$ cat src/rtl/hdlc_rx_channel_if.sv
// Line side and Rx_* result signals of the HDLC receive channel.
// The line driver is the master; the receive channel is the slave.
interface hdlc_rx_channel_if;
  logic       Rx;
  logic       RxEN;
  logic [7:0] Rx_Data;
  logic       Rx_NewByte;
  logic       Rx_FlagDetect;
  logic       Rx_AbortDetect;
  logic       Rx_ValidFrame;
  logic       Rx_StartZeroDetect;
  logic       Rx_StartFCS;
  logic       Rx_StopFCS;
  logic       Rx_EoF;
  logic       Rx_FrameError;
  logic       Rx_AbortSignal;

  modport master (
    output Rx, RxEN,
    input  Rx_Data, Rx_NewByte, Rx_FlagDetect, Rx_AbortDetect, Rx_ValidFrame,
           Rx_StartZeroDetect, Rx_StartFCS, Rx_StopFCS, Rx_EoF, Rx_FrameError,
           Rx_AbortSignal
  );

  modport slave (
    input  Rx, RxEN,
    output Rx_Data, Rx_NewByte, Rx_FlagDetect, Rx_AbortDetect, Rx_ValidFrame,
           Rx_StartZeroDetect, Rx_StartFCS, Rx_StopFCS, Rx_EoF, Rx_FrameError,
           Rx_AbortSignal
  );
endinterface

$ cat src/rtl/hdlc_rx_channel.sv
// HDLC bit-level receiver: flag hunt, zero destuffing, abort detection and LSB-first
// byte assembly with frame delimiter / error pulses.
module hdlc_rx_channel #(
  parameter int unsigned IDLE_ONES = 7
) (
  input logic               Clk,
  input logic               Rst,
  hdlc_rx_channel_if.slave  bus
);

  // Abort pattern: a 0 followed by IDLE_ONES ones, oldest bit at [0].
  localparam logic [7:0] AbortMask = 8'(8'hFF << (7 - IDLE_ONES));
  localparam logic [7:0] AbortPat  = 8'(8'hFF << (8 - IDLE_ONES));

  typedef enum logic [1:0] {StIdle, StFlagSeen, StInFrame} state_e;

  logic       rxd_q, rxd_d;
  logic       rxd_vld_q, rxd_vld_d;
  logic [7:0] raw_q, raw_d;
  logic [7:0] raw_vld_q, raw_vld_d;
  logic [7:0] shift_q, shift_d;
  logic [2:0] ones_q, ones_d;
  logic [2:0] bit_cnt_q, bit_cnt_d;
  logic       byte_cmp_q, byte_cmp_d;
  state_e     state_q, state_d;
  logic [7:0] data_q, data_d;
  logic       new_byte_q, new_byte_d;
  logic       valid_q, valid_d;
  logic       start_fcs_q, start_fcs_d;
  logic       stop_fcs_q, stop_fcs_d;
  logic       eof_q, eof_d;
  logic       frame_err_q, frame_err_d;
  logic       abort_sig_q, abort_sig_d;

  logic flag_det, abort_det, stuffed;

  // Detection waits for eight genuine line bits so the cleared register cannot mimic an abort.
  assign flag_det  = (&raw_vld_q) && (raw_q == 8'h7E);
  assign abort_det = (&raw_vld_q) && ((raw_q & AbortMask) == AbortPat);
  assign stuffed   = (state_q != StIdle) && !rxd_q && (ones_q == 3'd5);

  always_comb begin
    rxd_d      = bus.Rx;
    rxd_vld_d  = 1'b1;
    raw_d      = {rxd_q, raw_q[7:1]};
    raw_vld_d  = {rxd_vld_q, raw_vld_q[7:1]};
    ones_d     = rxd_q ? ((ones_q == 3'd7) ? 3'd7 : ones_q + 3'd1) : 3'd0;
    shift_d    = shift_q;
    bit_cnt_d  = bit_cnt_q;
    byte_cmp_d = 1'b0;
    if (!stuffed) begin
      shift_d    = {rxd_q, shift_q[7:1]};
      bit_cnt_d  = bit_cnt_q + 3'd1;
      byte_cmp_d = (bit_cnt_q == 3'd7);
    end
    // The bit shifted alongside a flag detect is the first bit of the next byte.
    if (flag_det) begin
      bit_cnt_d  = stuffed ? 3'd0 : 3'd1;
      byte_cmp_d = 1'b0;
    end
  end

  always_comb begin
    state_d     = state_q;
    data_d      = data_q;
    valid_d     = valid_q;
    new_byte_d  = 1'b0;
    start_fcs_d = 1'b0;
    stop_fcs_d  = 1'b0;
    eof_d       = 1'b0;
    frame_err_d = 1'b0;
    abort_sig_d = 1'b0;
    unique case (state_q)
      StIdle: begin
        if (flag_det) state_d = StFlagSeen;
      end
      StFlagSeen: begin
        if (abort_det) begin
          state_d = StIdle;
        end else if (!flag_det && byte_cmp_q) begin
          state_d     = StInFrame;
          valid_d     = 1'b1;
          new_byte_d  = 1'b1;
          start_fcs_d = 1'b1;
          data_d      = shift_q;
        end
      end
      StInFrame: begin
        if (abort_det) begin
          state_d     = StIdle;
          abort_sig_d = 1'b1;
          eof_d       = 1'b1;
          valid_d     = 1'b0;
        end else if (flag_det) begin
          state_d     = StFlagSeen;
          eof_d       = 1'b1;
          stop_fcs_d  = byte_cmp_q;
          frame_err_d = !byte_cmp_q;
          valid_d     = 1'b0;
        end else if (byte_cmp_q) begin
          new_byte_d = 1'b1;
          data_d     = shift_q;
        end
      end
      default: state_d = StIdle;
    endcase
  end

  always_ff @(posedge Clk) begin
    if (Rst || !bus.RxEN) begin
      rxd_q       <= 1'b0;
      rxd_vld_q   <= 1'b0;
      raw_q       <= 8'h00;
      raw_vld_q   <= 8'h00;
      shift_q     <= 8'h00;
      ones_q      <= 3'd0;
      bit_cnt_q   <= 3'd0;
      byte_cmp_q  <= 1'b0;
      state_q     <= StIdle;
      data_q      <= 8'h00;
      new_byte_q  <= 1'b0;
      valid_q     <= 1'b0;
      start_fcs_q <= 1'b0;
      stop_fcs_q  <= 1'b0;
      eof_q       <= 1'b0;
      frame_err_q <= 1'b0;
      abort_sig_q <= 1'b0;
    end else begin
      rxd_q       <= rxd_d;
      rxd_vld_q   <= rxd_vld_d;
      raw_q       <= raw_d;
      raw_vld_q   <= raw_vld_d;
      shift_q     <= shift_d;
      ones_q      <= ones_d;
      bit_cnt_q   <= bit_cnt_d;
      byte_cmp_q  <= byte_cmp_d;
      state_q     <= state_d;
      data_q      <= data_d;
      new_byte_q  <= new_byte_d;
      valid_q     <= valid_d;
      start_fcs_q <= start_fcs_d;
      stop_fcs_q  <= stop_fcs_d;
      eof_q       <= eof_d;
      frame_err_q <= frame_err_d;
      abort_sig_q <= abort_sig_d;
    end
  end

  assign bus.Rx_Data            = data_q;
  assign bus.Rx_NewByte         = new_byte_q;
  assign bus.Rx_FlagDetect      = flag_det;
  assign bus.Rx_AbortDetect     = abort_det;
  assign bus.Rx_ValidFrame      = valid_q;
  assign bus.Rx_StartZeroDetect = (state_q != StIdle);
  assign bus.Rx_StartFCS        = start_fcs_q;
  assign bus.Rx_StopFCS         = stop_fcs_q;
  assign bus.Rx_EoF             = eof_q;
  assign bus.Rx_FrameError      = frame_err_q;
  assign bus.Rx_AbortSignal     = abort_sig_q;

endmodule

$ cat src/flat_wrapper.sv
// flat-port wrapper written by rule: the top's interface ports become plain ports
module hdlc_rx_channel_flat 
#(
  parameter int unsigned IDLE_ONES = 7
)
  (Clk, Rst, bus_Rx, bus_RxEN, bus_Rx_Data, bus_Rx_NewByte, bus_Rx_FlagDetect, bus_Rx_AbortDetect, bus_Rx_ValidFrame, bus_Rx_StartZeroDetect, bus_Rx_StartFCS, bus_Rx_StopFCS, bus_Rx_EoF, bus_Rx_FrameError, bus_Rx_AbortSignal);
  hdlc_rx_channel_if bus_i ();
  input logic Clk;
  input logic Rst;
  input wire logic [$bits(bus_i.Rx)-1:0] bus_Rx;
  input wire logic [$bits(bus_i.RxEN)-1:0] bus_RxEN;
  output wire logic [$bits(bus_i.Rx_Data)-1:0] bus_Rx_Data;
  output wire logic [$bits(bus_i.Rx_NewByte)-1:0] bus_Rx_NewByte;
  output wire logic [$bits(bus_i.Rx_FlagDetect)-1:0] bus_Rx_FlagDetect;
  output wire logic [$bits(bus_i.Rx_AbortDetect)-1:0] bus_Rx_AbortDetect;
  output wire logic [$bits(bus_i.Rx_ValidFrame)-1:0] bus_Rx_ValidFrame;
  output wire logic [$bits(bus_i.Rx_StartZeroDetect)-1:0] bus_Rx_StartZeroDetect;
  output wire logic [$bits(bus_i.Rx_StartFCS)-1:0] bus_Rx_StartFCS;
  output wire logic [$bits(bus_i.Rx_StopFCS)-1:0] bus_Rx_StopFCS;
  output wire logic [$bits(bus_i.Rx_EoF)-1:0] bus_Rx_EoF;
  output wire logic [$bits(bus_i.Rx_FrameError)-1:0] bus_Rx_FrameError;
  output wire logic [$bits(bus_i.Rx_AbortSignal)-1:0] bus_Rx_AbortSignal;
  assign bus_i.Rx = bus_Rx;
  assign bus_i.RxEN = bus_RxEN;
  assign bus_Rx_Data = bus_i.Rx_Data;
  assign bus_Rx_NewByte = bus_i.Rx_NewByte;
  assign bus_Rx_FlagDetect = bus_i.Rx_FlagDetect;
  assign bus_Rx_AbortDetect = bus_i.Rx_AbortDetect;
  assign bus_Rx_ValidFrame = bus_i.Rx_ValidFrame;
  assign bus_Rx_StartZeroDetect = bus_i.Rx_StartZeroDetect;
  assign bus_Rx_StartFCS = bus_i.Rx_StartFCS;
  assign bus_Rx_StopFCS = bus_i.Rx_StopFCS;
  assign bus_Rx_EoF = bus_i.Rx_EoF;
  assign bus_Rx_FrameError = bus_i.Rx_FrameError;
  assign bus_Rx_AbortSignal = bus_i.Rx_AbortSignal;
  hdlc_rx_channel #(.IDLE_ONES(IDLE_ONES)) u_core (.Clk(Clk), .Rst(Rst), .bus(bus_i));
endmodule
$ cat config.mk
export PLATFORM = ihp-sg13g2
export DESIGN_NAME = hdlc_rx_channel_flat
export DESIGN_NICKNAME = d
export VERILOG_FILES = /design/src/rtl/hdlc_rx_channel_if.sv /design/src/rtl/hdlc_rx_channel.sv /design/src/flat_wrapper.sv
export SDC_FILE = /design/constraint.sdc
export NUM_CORES = 1
export LEC_CHECK = 0
export ABC_AREA = 1
export BUFFER_PORTS_ARGS = -buffer_cell sg13g2_buf_4
export CORE_ASPECT_RATIO = 0.7
export CORE_MARGIN = 20
export CORE_UTILIZATION = 45
export CTS_BUF_LIST = sg13g2_buf_4
export CTS_CLUSTER_DIAMETER = 60
export DETAILED_ROUTE_END_ITERATION = 12
export GPL_TIMING_DRIVEN = 0
export PLACE_DENSITY_LB_ADDON = 0.25
export SETUP_SLACK_MARGIN = 0.3
export SYNTH_ARGS = -nofsm -noshare
export SYNTH_HDL_FRONTEND = slang
export SYNTH_SLANG_ARGS = --single-unit
$ cat constraint.sdc
create_clock -name Clk -period 1.05 [get_ports Clk]
set_input_delay 0.21 -clock Clk [delete_from_list [all_inputs] [get_ports Clk]]
set_output_delay 0.21 -clock Clk [all_outputs]
set_load 0.05 [all_outputs]
After elaboration in Yosys (flattened, before gate mapping)
Index checks and enable logic that the tools add are counted.

$add $sub $neg: 2. Equal/unequal tests: 15. Mux-type cells: 30. Bitwise logic cells: 4. Reductions and logical operators: 21.

Operators by type and width (number): 2-to-1 mux 8 bit (5); case mux 8 bit (2 select lines) (1); 2-to-1 mux 1 bit (14); equality test 3 bit (second input constant) (3); 2-to-1 mux 3 bit (3); equality test 8 x 7 -> 1 bit (second input constant) (1); equality test 8 bit (second input constant) (1); 2-to-1 mux 2 bit (4); AND reduction 8 bit (1); adder 3 x 1 -> 3 bit (second input constant) (2); != test 2 x 1 -> 1 bit (second input constant) (3); != test 2 bit (second input constant) (3); != test 3 x 2 -> 1 bit (second input constant) (2); case mux 2 bit (3 select lines) (1); AND reduction 6 bit (1); OR reduction 2 bit (3); logical AND 1 bit (5); zero test 1 bit (4); inverter 1 bit (4); case mux 1 bit (2 select lines) (2); AND reduction 4 bit (1); nonzero test 2 bit (2); OR reduction 4 bit (1); OR reduction 3 bit (1); 4 further kinds (4).

Flip-flop bits (word level): 50. Output and inout port bits: 18. Word-level logic and storage cells: 89.

Depth between registers and ports, before layout
Gate-level depths: netlist of run 1.

Depth in word-level cells: 7. Mapped depth: 10. Depth with buffers taken out: 9.

Least setup slack after synthesis of run 1
No wires, ideal clock.

Kind: register -> output. From: register u_core.raw_q[4]. To: output bus_Rx_AbortDetect. Data arrival time: 0.908 ns. Required time: 0.840 ns. Path slack: -0.068 ns. Cell stages (with the launch flop): 5. Path buffers: 0. Path through: dfrbpq_1 -> inv_2 -> nor3_1 -> nand2_2 -> nor3_1.

Cells in the longest elaborated chain, start to end: 2.

Ends and longest elaborated chain: start, declared (RTL line hdlc_rx_channel.sv:19) `logic [7:0] raw_q, raw_d;`; start signal, assigned (RTL line hdlc_rx_channel.sv:131) `raw_q <= raw_d;`; equality test 8 bit (RTL line hdlc_rx_channel.sv:39) `assign abort_det = (&raw_vld_q) && ((raw_q & AbortMask) == AbortPat);`; logical AND 1 bit (RTL line hdlc_rx_channel.sv:39); end, declared (RTL line flat_wrapper.sv:15) `output wire logic [$bits(bus_i.Rx_AbortDetect)-1:0] bus_Rx_AbortDetect;`.

No other way between the ends.

Final worst setup path of run 1
From: register u_core.raw_vld_q[7]. To: register u_core.eof_q (netlist: u_core.bus.Rx_EoF).

Cells in the longest elaborated chain, start to end: 4. Elaborated cells on any way between the ends: 5.

Ends and longest elaborated chain: start, declared (RTL line hdlc_rx_channel.sv:20) `logic [7:0] raw_vld_q, raw_vld_d;`; start signal, assigned (RTL line hdlc_rx_channel.sv:132) `raw_vld_q <= raw_vld_d;`; AND reduction 8 bit * (RTL line hdlc_rx_channel.sv:38, hdlc_rx_channel.sv:39); logical AND 1 bit (RTL line hdlc_rx_channel.sv:38) `assign flag_det = (&raw_vld_q) && (raw_q == 8'h7E);`; 2-to-1 mux 1 bit (RTL line hdlc_rx_channel.sv:94) `end else if (flag_det) begin`; 2-to-1 mux 1 bit * (RTL line hdlc_rx_channel.sv:89) `if (abort_det) begin`; end signal, assigned (RTL line hdlc_rx_channel.sv:143) `eof_q <= eof_d;`; end, declared (RTL line hdlc_rx_channel.sv:31) `logic eof_q, eof_d;`.

Every way passes the cells marked *; elsewhere a longest branch is shown, timed or not. A chain may end at the register's enable or synchronous reset.

==> metrics.md, run 1 <==
| Metric | Value |
|---|---|
| Max FO, Critical Path | `4` |
| Final setup violating endpoints | `23` |
| Warnings, synthesis | `1` |
| Failing checks | `negative setup slack` |
| Placeable core area | `8560 um^2` |
| Final Hold Vio Count | `0` |
| Initial Utilization | `47.5%` |
| Register area share after synthesis | `60.2%` |
| Post-route cell area | `5950 um^2` |
| Slew margin rel. | `92.1%` |
| F_max | `830 MHz` |
| Mean Syn Cell Area | `17.5 um^2` |
| Worst Tran Pin Value | `0.199 ns` |
| Vias in the first global route | `1868` |
| Area of placed instances | `4840 um^2` |
| Area of the multi-input gates | `1470 um^2` |
| DRC | `0` |
| Num ports | `22` |
| Clk sink count | `50` |
| Die area | `18400 um^2` |
| Die X-Extent | `154 um` |
| Run status | `finished, violations left` |
| DR vias/cell | `4.89` |
| CP delay by family, top | `buffers and inverters` |
| CP endpoint kind | `flip-flop` |
| Tap cell count | `0` |
| Avg WL per Cell | `20.3 um` |
| Clock Latency Late Sink | `0.24 ns` |
| CTS Hold Bufs | `0` |
| First-pass GRT wire length | `11.7 mm` |
| Share of layout cells above drive strength 1 | `43.3%` |
| Worst Skew | `0.00905 ns` |
| DRT antenna net count | `0` |
| Peak VDD IR | `8.59 mV` |
| DRT Pass-1 Iters | `4` |
| Diodes inserted | `0` |
| Crit path buffers/inverters | `7` |
| Largest net degree at the start of global routing | `9` |
| Crit Path Class | `flip-flop to flip-flop` |
| Sequential cell area | `2500 um^2` |
| Clock Tree Root | `buf_4` |
| H-tree lvl count | `3` |
| #FFs+latches synth | `50` |
| Commonest non-fill, non-tap cell in the layout | `tiehi` |
| PortBufs | `21` |
| Layout area overhead | `46.3%` |
| Fill count | `386` |
| Most used cell, CP | `buf_1` |
| Worst stage delay on the critical path | `0.19 ns` |
| CP startpoint kind | `flip-flop` |
| CTS buffer count | `9` |
| Post-synth cell types | `21` |
| Max Buffers Root-to-Sink | `2` |
| CP arrival | `1.33 ns` |
| Std-Cell Rows | `20` |
| Via count | `1820` |
| Leakage power of the design | `213 nW` |
| Minimum clock period | `1.20 ns` |
| Max-fanout violation count | `0` |
| Layout Nets | `371` |
| Mapped Cells | `232` |
| Reg clk slew, reported paths | `0.05 ns` |
| Most frequent cells in the layout | `tiehi (50), buf_1 (38), nor2_2 (31)` |
| Slowest cell on crit path | `dfrbpq_2` |
| Placer Congestion | `0.475` |
| RSZ-0062 raised after global routing | `true` |
| Congestion Overflow GR | `0` |
| Final cycle utilization of the critical path | `115%` |
| Required time of the critical path | `1.18 ns` |
| Setup WS post-layout | `-0.155 ns` |
| Die height | `120 um` |
| Hold crit path type | `input pin to flip-flop` |
| CTS tree | `built` |
| Critical Path, Cell by Cell | `nand2_2, nor2_2, nand2_2, buf_1, buf_1, buf_1, buf_2, nor2_2, nand3_1, buf_4, buf_1, inv_1` |
| Starting DRT DRC Count | `94` |
| Mapped cell area | `4070 um^2` |
| Count of pins over their slew limit | `0` |
| Pwr Density | `578 nW/um^2` |
| Antenna violations before repair | `0` |
| Post-DP HPWL | `4.78 mm` |
| Post-Place Worst Slack | `-0.121 ns` |
| Worst-case hold slack | `0.115 ns` |
| Total Wirelength | `7.54 mm` |
| GRT Total Usage | `5.82%` |
| MaxCap Viol Count | `0` |
==> path summary, 6_finish.rpt <==
path                            start  cells after the start  slack [ns]                   to
setup / recovery  u_core.raw_vld_q[7]                     12       -0.15    u_core.bus.Rx_EoF
hold / removal                 bus_Rx                      2        0.11         u_core.rxd_q
setup reg to reg  u_core.raw_vld_q[7]                     12       -0.15    u_core.bus.Rx_EoF
hold reg to reg      u_core.rxd_vld_q                      1        0.27  u_core.raw_vld_q[7]
==> report_power, final <==
part            total, W  internal [W]  switching (W)
clock           0.000764      0.000336       0.000428
sequential       0.00259       0.00258     0.00000478
combinational  0.0000875     0.0000310      0.0000564
total            0.00344       0.00295       0.000489
==> worst register-to-register path, stage by stage, from the launching register on <==
cell      delay [ns]
dfrbpq_2        0.19
nand2_2         0.07
nor2_2          0.10
nand2_2         0.09
buf_1           0.09
buf_1           0.06
buf_1           0.07
buf_2           0.08
nor2_2          0.05
nand3_1         0.09
buf_4           0.11
buf_1           0.06
inv_1           0.02
==> logic make-up after synthesis <==
| kind of cell | after synthesis | synth area share [%] |
|---|---|---|
| and+or+nand+nor | 123 | 27.4 |
| buffers and inverters | 35 | 7.05 |
| DFF | 50 | 60.2 |
| AOI/OAI and AO/OA | 23 | 5.13 |
| other | 1 | 0.178 |
==> metal layers <==
layer | wire (um) | track usage [%] | vias up
Metal1 | - | - | 988
Metal2 | 4050 | 14.9 | 790
Metal3 | 3290 | 9.17 | 40
Metal4 | 193 | 0 | 2
Metal5 | 3 | 0 | -
==> state kept, by name, summed over array words and instances, names as in the netlist, 2 cells and up <==
signal and cells:
u_core.bus.Rx_Data 8, u_core.raw_q 8, u_core.raw_vld_q 8, u_core.shift_q 8, u_core.bit_cnt_q 3, u_core.ones_q 3, u_core.state_q 2
==> stage by stage <==
| stage | cells | setup TNS (ns) | power (W) | util, % |
|---|---|---|---|---|
| 6_report | 372 | -2.07 | 0.00344 | 69.5 |
| 5_1_grt | 372 | -4.16 | 0.00355 | 69.5 |
| 4_1_cts | 361 | -0.805 | 0.00345 | 67.5 |
| 3_5_place_dp | 309 | -1.45 | 0.00269 | 56.5 |
| 3_3_place_gp | 302 | 0 | 0.00269 | 55.9 |
| 2_1_floorplan | 281 | 0 | 0.00267 | - |
==> cell type report <==
cell class / instances / share of cell area [%]
Buffer: 8 / 3.23
Clock buffer: 9 / 2.19
Clock inverter: 7 / 0.640
Inverter: 27 / 2.96
Multi-Input combinational cell: 146 / 24.7
Sequential cell: 50 / 42.0
Tie cell: 50 / 6.10
Timing Repair Buffer: 75 / 18.2
==> Yosys cell counts, drive strengths merged <==
| library cell | number | area share (%) |
|---|---|---|
| a21oi | 12 | 2.7 |
| and2 | 2 | 0.49 |
| buf | 8 | 3.3 |
| dfrbpq | 50 | 60 |
| inv | 27 | 3.8 |
| nand2 | 37 | 7.3 |
| nand2b | 1 | 0.22 |
| nand3 | 13 | 2.9 |
| nor2 | 44 | 10 |
| nor2b | 16 | 3.7 |
| nor3 | 10 | 2.6 |
| o21ai | 11 | 2.5 |
| tiehi | 1 | 0.18 |
==> timing repair <==
| item | 4_1_cts | 5_1_grt |
|---|---|---|
| setup buffers | 36 | 11 |
| endpoints found under the setup margin | 55 | 55 |
| pin swaps | 16 | 22 |
| resized for setup | 83 | 25 |
No activity file was read; power rests on OpenSTA's default activity.
==> run 2: changes to the inputs <==
- clock period: 1.05 -> 1.3 ns (I/O delays scaled with it)
==> run 2 against run 1 <==
The flow now finishes without violations. Core utilization decreased by 5.5 points. Non-clock buffer count decreased by 16. Wire length decreased by 10%. Die area unchanged. Hold slack improved by 0.053 ns. Largest power group unchanged.
==> metrics.md, run 2 (synthesis gave the netlist of run 1 again) <==
| Metric | Value |
|---|---|
| Run status | `completed (was finished, violations left)` |
| Hold crit path type | `input pin to flip-flop (unchanged)` |
| Layout area overhead | `34.7% (was 46.3%)` |
| Leakage power of the design | `230 nW (was 213 nW)` |
| Crit Path Class | `flip-flop to flip-flop (unchanged)` |
| Final setup violating endpoints | `0 (was 23)` |
| First-pass GRT wire length | `10.7 mm (was 11.7 mm)` |
| Most frequent cells in the layout | `tiehi (50), dfrbpq_1 (36), nor2_2 (31) (was tiehi (50), buf_1 (38), nor2_2 (31))` |
| DRC | `0 (unchanged)` |
| Worst Tran Pin Value | `0.215 ns (was 0.199 ns)` |
| Clock Latency Late Sink | `0.24 ns (about the same)` |
| Post-route total power | `0.00277 W (was 0.00344 W)` |
| Final Hold Vio Count | `0 (unchanged)` |
| Antenna violations before repair | `0 (unchanged)` |
| Total Wirelength | `6.77 mm (was 7.54 mm)` |
| RSZ-0062 raised after global routing | `true (unchanged)` |
| DRT antenna net count | `0 (unchanged)` |
| Die area | `18400 um^2 (unchanged)` |
| Vias in the first global route | `1791 (was 1868)` |
| Max FO, Critical Path | `4 (unchanged)` |
| Congestion Overflow GR | `0 (unchanged)` |
| Largest net degree at the start of global routing | `9 (unchanged)` |
| Placeable core area | `8560 um^2 (unchanged)` |
| Worst Skew | `0.00487 ns (was 0.00905 ns)` |
| CP arrival | `1.37 ns (was 1.33 ns)` |
| Slew margin rel. | `91.4% (was 92.1%)` |
| Area of the multi-input gates | `1400 um^2 (was 1470 um^2)` |
| Initial Utilization | `47.5% (unchanged)` |
| Count of pins over their slew limit | `0 (unchanged)` |
| Fill count | `418 (was 386)` |
| Die X-Extent | `154 um (unchanged)` |
| Num ports | `22 (unchanged)` |
| PortBufs | `21 (unchanged)` |
| Post-route cell area | `5480 um^2 (was 5950 um^2)` |
| Placer Congestion | `0.484 (was 0.475)` |
| Pwr Density | `505 nW/um^2 (was 578 nW/um^2)` |
| Layout Nets | `355 (was 371)` |
| DRT Pass-1 Iters | `5 (was 4)` |
| CTS buffer count | `9 (unchanged)` |
| Area of placed instances | `4790 um^2 (was 4840 um^2)` |
| Avg WL per Cell | `19.1 um (was 20.3 um)` |
| Diodes inserted | `0 (unchanged)` |
| H-tree lvl count | `3 (unchanged)` |
| Peak VDD IR | `4.68 mV (was 8.59 mV)` |
| CTS tree | `built (unchanged)` |
| Required time of the critical path | `1.41 ns (was 1.18 ns)` |
| Worst-case hold slack | `0.168 ns (was 0.115 ns)` |
| Max Buffers Root-to-Sink | `2 (unchanged)` |
| Max-fanout violation count | `0 (unchanged)` |
| F_max | `792 MHz (was 830 MHz)` |
| Via count | `1703 (was 1820)` |
| Die height | `120 um (unchanged)` |
| Clock Tree Root | `buf_4 (unchanged)` |
| Share of layout cells above drive strength 1 | `35.8% (was 43.3%)` |
| CP endpoint kind | `flip-flop (unchanged)` |
| Std-Cell Rows | `20 (unchanged)` |
| CP startpoint kind | `flip-flop (unchanged)` |
| Starting DRT DRC Count | `45 (was 94)` |
| Minimum clock period | `1.26 ns (was 1.20 ns)` |
| Commonest non-fill, non-tap cell in the layout | `tiehi (unchanged)` |
| Sequential cell area | `2470 um^2 (was 2500 um^2)` |
| Final cycle utilization of the critical path | `97.1% (was 115%)` |
| Clk sink count | `50 (unchanged)` |
| Reg clk slew, reported paths | `0.05 ns (about the same)` |
| DR vias/cell | `4.80 (was 4.89)` |
| Tap cell count | `0 (unchanged)` |
| CTS Hold Bufs | `0 (unchanged)` |
| Post-DP HPWL | `4.65 mm (was 4.78 mm)` |
| MaxCap Viol Count | `0 (unchanged)` |
| GRT Total Usage | `5.31% (was 5.82%)` |
run 2: timing repair:
action / 4_1_cts / 5_1_grt
setup endpoints to repair: 21 / 33
pin swaps: 9 / 17
gates resized for setup: 32 / 29
setup buffers: 20 / 11
run 2: area by class of cell:
| type | instances | share of cell area [%] |
|---|---|---|
| Sequential cell | 50 | 45.2 |
| Multi-Input combinational cell | 146 | 25.6 |
| Timing Repair Buffer | 59 | 13.5 |
| Tie cell | 50 | 6.62 |
| Buffer | 8 | 3.14 |
| Inverter | 27 | 3.01 |
| Clock buffer | 9 | 2.38 |
| Clock inverter | 6 | 0.596 |
run 2: stage by stage:
step | utilization (%) | TNS (ns) | setup slack [ns] | instances
6_report | 64.0 | 0 | 0.0379 | 355
5_1_grt | 64.0 | -0.221 | -0.0476 | 355
4_1_cts | 61.3 | 0 | 0.0550 | 344
3_5_place_dp | 56.0 | 0 | 0.111 | 309
3_3_place_gp | 55.4 | 0 | 0.258 | 302
2_1_floorplan | - | 0 | 0.253 | 281
run 2: final timing paths:
path / startpoint / end / slack [ns] / cells past startpoint
setup reg to reg: u_core.raw_q[4] / u_core.bus.Rx_StopFCS / 0.04 / 11
hold reg to reg: u_core.rxd_vld_q / u_core.raw_vld_q[7] / 0.27 / 1
hold / removal: bus_Rx / u_core.rxd_q / 0.17 / 2
setup / recovery: u_core.raw_q[4] / u_core.bus.Rx_StopFCS / 0.04 / 11
run 2: routing by layer:
| metal | vias up | global-route usage (%) | routed length [um] |
|---|---|---|---|
| Metal1 | 958 | - | - |
| Metal2 | 723 | 12.3 | 3440 |
| Metal3 | 20 | 9.34 | 3250 |
| Metal4 | 2 | 0 | 70 |
| Metal5 | - | 0 | 8 |
run 2: critical path: stages, from the launching register on:
cell,delay [ns]
dfrbpq_2,0.21
inv_4,0.04
nor3_2,0.10
nand2_2,0.09
buf_1,0.09
buf_2,0.08
buf_2,0.07
buf_1,0.06
buf_2,0.07
nor2_2,0.05
nand3_1,0.15
nor3_1,0.12
run 2: power by group:
part           internal, W  switching, W   total, W
clock network     0.000269      0.000346   0.000615
registers          0.00208    0.00000328    0.00209
logic            0.0000210     0.0000434  0.0000645
total              0.00237      0.000393    0.00277
